File: src/rtl/reading_sequencer.sv
// Three-digit BCD entry sequencer: one digit per key press, commit shifts current->previous, and pages the display.
// Build option SIGN_EN enables sign capture with negative-zero normalisation; without it both signs are tied to 0.
module reading_sequencer #(
  parameter int PAGE_CYCLES = 25_000_000
) (
  input  logic       clk,
  input  logic       rst,
  input  logic       key_press,
  input  logic [3:0] bcd_num,
  input  logic       sign_in,
  output logic [1:0] digit_idx,
  output logic [3:0] cur_ones,
  output logic [3:0] cur_tens,
  output logic [3:0] cur_huns,
  output logic [3:0] prev_ones,
  output logic [3:0] prev_tens,
  output logic [3:0] prev_huns,
  output logic       cur_sign,
  output logic       prev_sign,
  output logic       commit,
  output logic       page,
  output logic       err
);

  localparam int CW = $clog2(PAGE_CYCLES);

  typedef enum logic [2:0] {ST_ONES, ST_TENS, ST_HUNS, ST_COMMIT, ST_SHOW} state_t;

  state_t          state_q, state_d;
  logic            key_q;
  logic [3:0]      ent_ones_q, ent_ones_d, ent_tens_q, ent_tens_d;
  logic [11:0]     cur_q, cur_d, prev_q, prev_d;
  logic            commit_q, commit_d, page_q, page_d, err_q, err_d;
  logic [CW-1:0]   cnt_q, cnt_d;
  logic            press, valid, vpress;

  assign press  = key_press & ~key_q;
  assign valid  = (bcd_num <= 4'd9);
  assign vpress = press & valid;

  always_ff @(posedge clk or negedge rst) begin
    if (!rst) state_q <= ST_ONES;
    else      state_q <= state_d;
  end

  always_comb begin
    state_d = state_q;
    case (state_q)
      ST_ONES:   if (vpress) state_d = ST_TENS;
      ST_TENS:   if (vpress) state_d = ST_HUNS;
      ST_HUNS:   if (vpress) state_d = ST_COMMIT;
      ST_COMMIT: state_d = ST_SHOW;
      ST_SHOW:   if (vpress) state_d = ST_TENS;
      default:   state_d = ST_ONES;
    endcase
  end

  always_comb begin
    case (state_q)
      ST_ONES: digit_idx = 2'd0;
      ST_TENS: digit_idx = 2'd1;
      ST_HUNS: digit_idx = 2'd2;
      default: digit_idx = 2'd3;
    endcase
  end

  // The operand transfer happens on the hundreds press edge, so the commit
  // pulse and the new (previous, current) pair are both visible in the COMMIT cycle.
  always_comb begin
    ent_ones_d = ent_ones_q;
    ent_tens_d = ent_tens_q;
    cur_d      = cur_q;
    prev_d     = prev_q;
    commit_d   = 1'b0;
    err_d      = err_q;
    if (press && state_q != ST_COMMIT) err_d = ~valid;
    if (vpress) begin
      case (state_q)
        ST_ONES, ST_SHOW: ent_ones_d = bcd_num;
        ST_TENS:          ent_tens_d = bcd_num;
        ST_HUNS: begin
          prev_d   = cur_q;
          cur_d    = {bcd_num, ent_tens_q, ent_ones_q};
          commit_d = 1'b1;
        end
        default: ;
      endcase
    end
  end

  always_comb begin
    cnt_d  = '0;
    page_d = 1'b0;
    if (state_q == ST_SHOW && state_d == ST_SHOW) begin
      if (cnt_q == CW'(PAGE_CYCLES - 1)) begin
        page_d = ~page_q;
      end else begin
        cnt_d  = cnt_q + CW'(1);
        page_d = page_q;
      end
    end
  end

  always_ff @(posedge clk or negedge rst) begin
    if (!rst) begin
      key_q      <= 1'b0;
      ent_ones_q <= '0;
      ent_tens_q <= '0;
      cur_q      <= '0;
      prev_q     <= '0;
      commit_q   <= 1'b0;
      page_q     <= 1'b0;
      err_q      <= 1'b0;
      cnt_q      <= '0;
    end else begin
      key_q      <= key_press;
      ent_ones_q <= ent_ones_d;
      ent_tens_q <= ent_tens_d;
      cur_q      <= cur_d;
      prev_q     <= prev_d;
      commit_q   <= commit_d;
      page_q     <= page_d;
      err_q      <= err_d;
      cnt_q      <= cnt_d;
    end
  end

`ifdef SIGN_EN
  logic cur_sign_q, cur_sign_d, prev_sign_q, prev_sign_d;

  // A reading of 000 is always stored as positive.
  always_comb begin
    cur_sign_d  = cur_sign_q;
    prev_sign_d = prev_sign_q;
    if (vpress && state_q == ST_HUNS) begin
      prev_sign_d = cur_sign_q;
      cur_sign_d  = sign_in & (|{bcd_num, ent_tens_q, ent_ones_q});
    end
  end

  always_ff @(posedge clk or negedge rst) begin
    if (!rst) begin
      cur_sign_q  <= 1'b0;
      prev_sign_q <= 1'b0;
    end else begin
      cur_sign_q  <= cur_sign_d;
      prev_sign_q <= prev_sign_d;
    end
  end

  assign cur_sign  = cur_sign_q;
  assign prev_sign = prev_sign_q;
`else
  logic unused_sign;
  assign unused_sign = sign_in;
  assign cur_sign    = 1'b0;
  assign prev_sign   = 1'b0;
`endif

  assign {cur_huns, cur_tens, cur_ones}    = cur_q;
  assign {prev_huns, prev_tens, prev_ones} = prev_q;
  assign commit = commit_q;
  assign page   = page_q;
  assign err    = err_q;

endmodule
File: config.mk
export PLATFORM = ihp-sg13g2
export DESIGN_NAME = reading_sequencer
export DESIGN_NICKNAME = d
export VERILOG_FILES = /design/src/rtl/reading_sequencer.sv
export SDC_FILE = /design/constraint.sdc
export NUM_CORES = 1
export LEC_CHECK = 0
export BUFFER_PORTS_ARGS = -buffer_cell sg13g2_buf_2
export CORE_AREA = 24 24 125 128
export CTS_CLUSTER_SIZE = 6
export DETAILED_ROUTE_END_ITERATION = 7
export DIE_AREA = 0 0 149 152
export GPL_ROUTABILITY_DRIVEN = 0
export PLACE_DENSITY = 0.77
export SLEW_MARGIN = 20
export SYNTH_ARGS = -nofsm -noshare
export SYNTH_HDL_FRONTEND = slang
export SYNTH_SLANG_ARGS = --single-unit
File: constraint.sdc
create_clock -name clk -period 3.6 [get_ports clk]
set_input_delay 0.54 -clock clk [delete_from_list [all_inputs] [get_ports clk]]
set_output_delay 0.54 -clock clk [all_outputs]
set_load 0.005 [all_outputs]
==> results.json, run 1 <==
{
  "leakage_nw": 279,
  "avgSynthCellArea_um2": 21.4,
  "synth.distinct_cells": 30,
  "die-area_um2": 22600,
  "peakVddDrop_uv": 4400,
  "cts_tree": "built",
  "netlist_top_cells_area": "dfrbpq_1, mux2_1, buf_8, xnor2_1, nor3_1",
  "wl_mm": 8.19,
  "synthToLayoutAreaGrowth_pct": 10.8,
  "synth_seq_cells": 64,
  "avgViaCountPerCell": 6.39,
  "slowest_delay_ns": 0.30,
  "first_global_vias": 2074,
  "required_ns": 3.81,
  "portBuffers": 35,
  "cts_resized": 0,
  "grt_max_degree": 17,
  "cp_top_family": "buffers and inverters",
  "clk_latency_ns": 0.33,
  "die_y_um": 152,
  "top_level_ports": 39,
  "clk_pin_slew_worst_paths_ns": 0.03,
  "netlist.area_leader.share": 0.575,
  "overflow": 0,
  "critPathSlowestCell": "nand3b_1",
  "finalCritPeriodShare": 0.501,
  "cts-hold-fix-buffers": 0,
  "synth_ff_type": "dfrbpq_1",
  "dpl.hpwl_mm": 6.07,
  "violations": "fanout limit",
  "cts_root_buffer": "buf_4",
  "rows": 26,
  "fp.dieW_um": 149,
  "ys_top_cells_by_count": "dfrbpq_1, mux2_1, nand2_1",
  "drt_iter0_markers": 122,
  "hold_class": "input port to register",
  "grt_pass1_wl_mm": 13.1,
  "fmax_mhz": 555,
  "start_util": 0.550,
  "cpMostUsedCell": "buf_1",
  "path_buf_inv": 4,
  "drt_first_pass_iters": 4,
  "drive_above_1_share": 0.179,
  "finalSetupViolations": 0,
  "ys_warn_count": 1,
  "yosysTopAreaCell": "dfrbpq_1",
  "worstMarginPinSlew_ns": 0.467,
  "path_cells": "buf_2 -> o21ai_1 -> and2_1 -> nand3b_1 -> buf_1 -> buf_1 -> buf_1 -> mux2_1",
  "fanout_violations": 1,
  "end_kind": "register",
  "rsz0062_at_grt": "no",
  "core_area_um2": 9910,
  "drc": 0,
  "finClkSkew_ns": 0.00465,
  "synth.most_common_cell": "dfrbpq_1",
  "crit_type": "input port to register",
  "cts_setup_buffers": 0,
  "cts-htree-levels": 4,
  "numCtsBuffers": 17,
  "clockBufferDepth": 2,
  "cap_violations": 0,
  "crit_fanout": 7,
  "power.density_nw_per_um2": 337,
  "diodes": 0,
  "max-slew-margin-rel": 0.814,
  "hold_viol": 0,
  "arrival_ns": 2.01,
  "antenna_left": 0,
  "ys_seq_area_frac": 0.575,
  "syn_inst": 255,
  "holdWs_ns": 0.309,
  "cp-start-kind": "input port",
  "power_mw": 2.04,
  "min_period_ns": 1.80,
  "wl_per_cell_um": 26.3,
  "synth_area_um2": 5450,
  "antenna_found_initial": 0,
  "fin_tns_setup_ns": 0,
  "grt_use_total": 0.0520,
  "via_count": 1993,
  "finalNetCount": 322,
  "status": "complete, but fails checks",
  "slew_violations": 0,
  "well_tap_count": 0,
  "cts_num_sinks": 64
}
==> stage by stage <==
stage | instance area (µm²) | setup slack, ns | instances | utilization
floorplan | 5460 | 2.21 | 256 | -
global placement | 5650 | 1.50 | 295 | 0.570
detailed placement | 5650 | 1.47 | 295 | 0.570
CTS | 6040 | 1.80 | 312 | 0.610
global route | 6040 | 1.68 | 312 | 0.610
finish | 6040 | 1.80 | 312 | 0.610
==> power by group <==
group	internal [mW]	total (mW)	switching, mW
Clock	0.334	0.522	0.187
Sequential	1.19	1.26	0.0685
Combinational	0.156	0.259	0.103
Total	1.68	2.04	0.359
==> placed cells by master (no fill, tap or decap), types with 5 or more instances in the layout <==
cell type	Yosys	final
dfrbpq_1	64	64
buf_2	2	35
mux2_1	34	34
buf_1	3	20
nand2_1	16	16
buf_8	8	16
nor3_1	13	13
o21ai_1	11	11
nor2_1	10	10
xnor2_1	10	10
nand4_1	9	9
inv_1	8	8
nand3_1	7	7
or3_1	6	6
a221oi_1	6	6
nand2b_1	5	5
a21oi_1	5	5
nand3b_1	5	5
==> final cells by class <==
type	instances	area, µm²
multi-input combinational	166	1990
inverter	8	43.5
tie	2	14.5
clock buffer	17	392
timing repair buffer	55	463
sequential	64	3140
fill	486	3860
==> flip-flops by register name (all words and copies together) (netlist names) <==
name and count:
cnt_q 25, commit 1, cur_q 12, ent_ones_q 4
ent_tens_q 4, err 1, key_q 1, page 1
prev_q 12, state_q 3
==> logic make-up after synthesis <==
logic type / share of synthesized area
AOI/OAI and AO/OA: 0.0426
xor gates and xnor gates: 0.0373
buffers and inverters: 0.0579
DFF: 0.575
muxes: 0.113
other: 0.00133
and+or+nand+nor: 0.173
==> metal layers <==
metal	vias to the layer above	wire length, µm	track usage
Metal1	1071	-	-
Metal2	900	4530	0.131
Metal3	22	3560	0.0814
Metal4	0	101	0
Metal5	-	0	0
==> worst paths after layout <==
kind	slack (ns)	to	start	cells past startpoint
worst max register to register	1.98	page	cnt_q[0]	4
worst min register to register	0.31	cur_q[7]	ent_tens_q[3]	1
worst max-delay path	1.80	cur_q[3]	bcd_num[1]	8
max in group asynchronous	2.30	prev_q[5]	rst	5
min in group asynchronous	0.41	cur_q[11]	rst	1
worst min-delay path	0.31	key_q	key_press	1
No activity file was read; power rests on OpenSTA's default activity.
==> inputs of run 2 (changes only) <==
Clock period 3.6 ns to 1.7 ns, I/O delays scaled along.
==> run 2 against run 1 <==
  * The run still ends with fanout limit unresolved
  * Cell area rose by 0.99%
  * Die area did not move
  * Via count rose by 0.85%
  * Utilization rose by 0.60 points
  * Sequential share of layout area fell by 0.51 points
  * First-iteration DRC count fell by 19%
  * Non-clock buffer count rose by 4
  * Clock skew fell by 0.0015 ns
  * Critical path type unchanged
  * Combinational power rose by 110%
  * Critical path depth fell by 1
  * Largest cell class unchanged
==> results.json, run 2 (synthesized netlist as in run 1, its figures left out) <==
{
  "status": "complete, but fails checks",
  "violations": "fanout limit",
  "worst-r2r-setup-slack_ns": 0.32,
  "worstMarginPinSlew_ns": 0.370,
  "well_tap_count": 0,
  "core_area_um2": 9910,
  "final_cell_mix": "dfrbpq_1, buf_2, mux2_1, buf_1",
  "pre_cts_ws_ns": 0.193,
  "start_util": 0.550,
  "avgViaCountPerCell": 6.36,
  "cts_num_sinks": 64,
  "antenna_left": 0,
  "max-slew-margin-rel": 0.852,
  "die_y_um": 152,
  "wl_mm": 8.36,
  "arrival_ns": 1.70,
  "wl_per_cell_um": 26.5,
  "crit_type": "input port to register",
  "cts_setup_buffers": 0,
  "hold_class": "input port to asynchronous set/reset pin",
  "finalSetupViolations": 0,
  "required_ns": 1.91,
  "final_common_cell": "dfrbpq_1",
  "grt_pass1_wl_mm": 13.6,
  "final_core_util": 0.616,
  "drc": 0,
  "cts_root_buffer": "buf_4",
  "fmax_mhz": 671,
  "drt_first_pass_iters": 4,
  "end_kind": "register",
  "power.density_nw_per_um2": 706,
  "synthToLayoutAreaGrowth_pct": 11.9,
  "cap_violations": 0,
  "peakVddDrop_uv": 5260,
  "overflow": 0,
  "reg_top3": "cnt_q (25), cur_q (12), prev_q (12)",
  "diodes": 0,
  "r2r-end": "cnt_q[19]",
  "finClkSkew_ns": 0.00312,
  "reg2reg_depth": 5,
  "regMostFlops": "cnt_q",
  "cts_tree": "built",
  "largest_reg_flops": 25,
  "setup_ws_ns": 0.210,
  "finalCritPeriodShare": 0.877,
  "die-area_um2": 22600,
  "cts-htree-levels": 4,
  "drt_iter0_markers": 99,
  "cp-start-kind": "input port",
  "final_cell_area_um2": 6100,
  "clk_pin_slew_worst_paths_ns": 0.03,
  "leakage_nw": 277,
  "portBuffers": 35,
  "fanout_violations": 1,
  "grt_max_degree": 17,
  "clockBufferDepth": 2,
  "top_level_ports": 39,
  "antenna_found_initial": 0,
  "via_count": 2010,
  "hold_viol": 0,
  "numCtsBuffers": 17,
  "first_global_vias": 2090,
  "min_period_ns": 1.49,
  "dpl-instance-area_um2": 5690,
  "crit_fanout": 8,
  "dpl.hpwl_mm": 6.44,
  "rsz0062_at_grt": "no",
  "clk_latency_ns": 0.32,
  "reg2reg_from": "cnt_q[0]",
  "rows": 26,
  "slew_violations": 0,
  "drive_above_1_share": 0.187,
  "grt_use_total": 0.0537,
  "fin_tns_setup_ns": 0,
  "finalNetCount": 326,
  "fp.dieW_um": 149
}
[run 2: changes by cell type in the layout (fill, tap and decap cells not counted), sizes merged]
cell	before	now
buf	72	75
dlygate4sd3	0	1
[run 2: worst max-delay path by stage]
stage | startpoint | to | slack [ns] | cells after the start
6_report | key_press | cur_q[4] | 0.21 | 7
5_1_grt | key_press | cur_q[4] | 0.10 | 7
4_1_cts | cnt_q[0] | cnt_q[24] | 0.33 | 5
3_5_place_dp | bcd_num[1] | cur_q[8] | 0.19 | 6
3_3_place_gp | bcd_num[1] | prev_q[2] | 0.22 | 6
2_1_floorplan | cnt_q[0] | page | 0.57 | 6
[run 2: worst max-delay path: stages]
cell           delay, ns
dlygate4sd3_1       0.34
buf_2               0.07
nor2b_1             0.13
and2_1              0.19
nand3b_1            0.35
buf_4               0.20
mux2_1              0.14
[run 2: repair_timing]
item | 4_1_cts | 5_1_grt
setup endpoints to repair | 0 | 0
hold buffers | 0 | 1
resized for setup | 0 | 0
endpoints found under the hold margin | 0 | 1
[run 2: metrics by stage]
step           hold WS [ns]  std cells  total power, mW
3_5_place_dp          0.309        298             3.25
5_1_grt               0.106        316             4.49
2_1_floorplan         0.281        256             2.96
3_3_place_gp          0.303        298             3.23
4_1_cts              0.0139        315             4.35
6_report              0.130        316             4.31
[run 2: routing by layer]
layer	GRT usage	wire length, µm	vias up
Metal1	-	-	1076
Metal5	0	0	-
Metal4	0	148	0
Metal2	0.134	4590	900
Metal3	0.0853	3620	34
[run 2: layout make-up]
| cell class | count | area (µm²) |
|---|---|---|
| Fill cell | 487 | 3800 |
| Timing Repair Buffer | 59 | 523 |
| Inverter | 8 | 43.5 |
| Sequential cell | 64 | 3140 |
| Tie cell | 2 | 14.5 |
| Multi-Input combinational cell | 166 | 1990 |
| Clock buffer | 17 | 392 |
[run 2: power breakdown]
group          total [mW]  internal, mW  switching (mW)
clock network        1.09         0.706           0.388
registers            2.66          2.51           0.144
logic               0.554         0.336           0.218
==> inputs of run 3 (changes only) <==
Clock period 1.7 ns to 1.9 ns, I/O delays scaled along.
==> run 3 against run 2 <==
  * The flow still finishes with violations (fanout limit)
  * Power is 10% lower
  * Clock skew is 0.0014 ns higher
  * Wire length is 0.27% higher
  * First-iteration DRC count is 2.0% higher
  * Setup slack better by 0.24 ns
  * Sequential share of layout area is 0.23 points higher
  * Non-clock buffer count stayed put
  * Combinational power is 11% lower
  * Critical endpoint is now cnt_q[21]
  * Highest routed layer is now Metal5
==> results.json, run 3 (synthesized netlist as in run 1, its figures left out) <==
{
  "drive_above_1_share": 0.184,
  "clockBufferDepth": 2,
  "finClkSkew_ns": 0.00452,
  "clk_latency_ns": 0.33,
  "slowest_delay_ns": 0.29,
  "cts_root_buffer": "buf_4",
  "reg_top3": "cnt_q (25), cur_q (12), prev_q (12)",
  "required_ns": 2.09,
  "rsz0062_at_grt": "no",
  "overflow": 0,
  "cp_top_family": "simple AND/OR/NAND/NOR gates",
  "end_kind": "register",
  "cts_num_sinks": 64,
  "start_util": 0.550,
  "cp-start-kind": "register",
  "fanout_violations": 1,
  "setup_ws_ns": 0.453,
  "rows": 26,
  "cts_setup_buffers": 0,
  "final_cell_mix": "dfrbpq_1, buf_2, mux2_1, buf_1",
  "drc": 0,
  "seqPwrFrac": 0.618,
  "avgViaCountPerCell": 6.35,
  "peakVddDrop_uv": 3170,
  "power_frac_comb": 0.128,
  "power.density_nw_per_um2": 635,
  "fp.dieW_um": 149,
  "arrival_ns": 1.63,
  "grt_max_degree": 17,
  "crit_fanout": 7,
  "fmax_mhz": 691,
  "leakage_nw": 278,
  "drt_iter0_markers": 101,
  "max-slew-margin-rel": 0.842,
  "die_y_um": 152,
  "path_buf_inv": 1,
  "drt_first_pass_iters": 4,
  "dpl.hpwl_mm": 6.37,
  "diodes": 0,
  "cts-hold-fix-buffers": 0,
  "crit_type": "register to register",
  "cts_resized": 0,
  "pre_cts_ws_ns": 0.287,
  "fill_cells": 477,
  "finalNetCount": 326,
  "wl_per_cell_um": 26.5,
  "wl_mm": 8.39,
  "core_area_um2": 9910,
  "cts-htree-levels": 4,
  "hold_viol": 0,
  "violations": "fanout limit",
  "p_int_mw": 3.18,
  "clk_pin_slew_worst_paths_ns": 0.03,
  "finalSetupViolations": 0,
  "grt_use_total": 0.0535,
  "antenna_found_initial": 0,
  "portBuffers": 35,
  "sw_frac_of_total": 0.175,
  "well_tap_count": 0,
  "die-area_um2": 22600,
  "path_cells": "and4_1 -> nand3_1 -> buf_1 -> or3_1 -> a221oi_1",
  "critPathSlowestCell": "and4_1",
  "min_period_ns": 1.45,
  "cap_violations": 0,
  "status": "complete, but fails checks",
  "largest_reg_flops": 25,
  "synthToLayoutAreaGrowth_pct": 11.4,
  "power_mw": 3.85,
  "worstMarginPinSlew_ns": 0.396,
  "cts_tree": "built",
  "regMostFlops": "cnt_q",
  "numCtsBuffers": 17,
  "p_sw_uw": 676,
  "slew_violations": 0,
  "final_common_cell": "dfrbpq_1",
  "antenna_left": 0,
  "via_count": 2007,
  "grt_pass1_wl_mm": 13.5,
  "clkPwrFrac": 0.255,
  "top_level_ports": 39,
  "hold_class": "input port to register",
  "fin_tns_setup_ns": 0,
  "first_global_vias": 2118,
  "finalCritPeriodShare": 0.762
}
==> run 3: path summary, 6_finish.rpt <==
| path | from | end | slack, ns | depth (start not counted) |
|---|---|---|---|---|
| max in group asynchronous | rst | cnt_q[22] | 1.19 | 3 |
| hold reg to reg | prev_q[4] | prev_q[4] | 0.31 | 1 |
| setup / recovery | cnt_q[0] | cnt_q[21] | 0.45 | 5 |
| min in group asynchronous | rst | prev_q[9] | 0.20 | 1 |
| setup reg to reg | cnt_q[0] | cnt_q[21] | 0.45 | 5 |
| hold / removal | key_press | key_q | 0.06 | 1 |
==> run 3: area by class of cell <==
type                       count  area (µm²)  share of cell area
clock buffer                  17         392              0.0645
inverter                       8        43.5             0.00717
sequential                    64        3140               0.516
tie                            2        14.5             0.00239
multi-input combinational    166        1990               0.328
timing repair buffer          59         495              0.0815
==> run 3: power groups by stage <==
stage	registers, mW	logic (mW)	clock network [mW]
final	2.38	0.492	0.982
after global routing	2.41	0.550	1.06
after CTS	2.38	0.509	1.01
after detailed placement	2.40	0.504	0
after global placement	2.39	0.498	0
after floorplan	2.37	0.280	0
==> run 3: stage by stage <==
| stage | hold slack (ns) | instance area (µm²) | utilization | cells |
|---|---|---|---|---|
| floorplan | 0.281 | 5460 | - | 256 |
| global placement | 0.306 | 5680 | 0.574 | 299 |
| detailed placement | 0.311 | 5680 | 0.574 | 299 |
| CTS | 0.0429 | 6070 | 0.613 | 316 |
| global route | 0.0299 | 6070 | 0.613 | 316 |
| finish | 0.0567 | 6070 | 0.613 | 316 |
==> run 3: per-layer routing <==
layer | wire length (µm) | global-route usage | part of all wire
Metal4 | 124 | 0 | 0.015
Metal5 | 33 | 0 | 0.0039
Metal2 | 4660 | 0.137 | 0.56
Metal3 | 3570 | 0.0826 | 0.43
==> run 3: worst reg2reg max path, delay by kind of cell (launching register included) <==
kind            cells  stage delay (ns)
simple gates        3             0.74
flops               1             0.24
compound gates      1             0.13
buf+inv             1             0.20
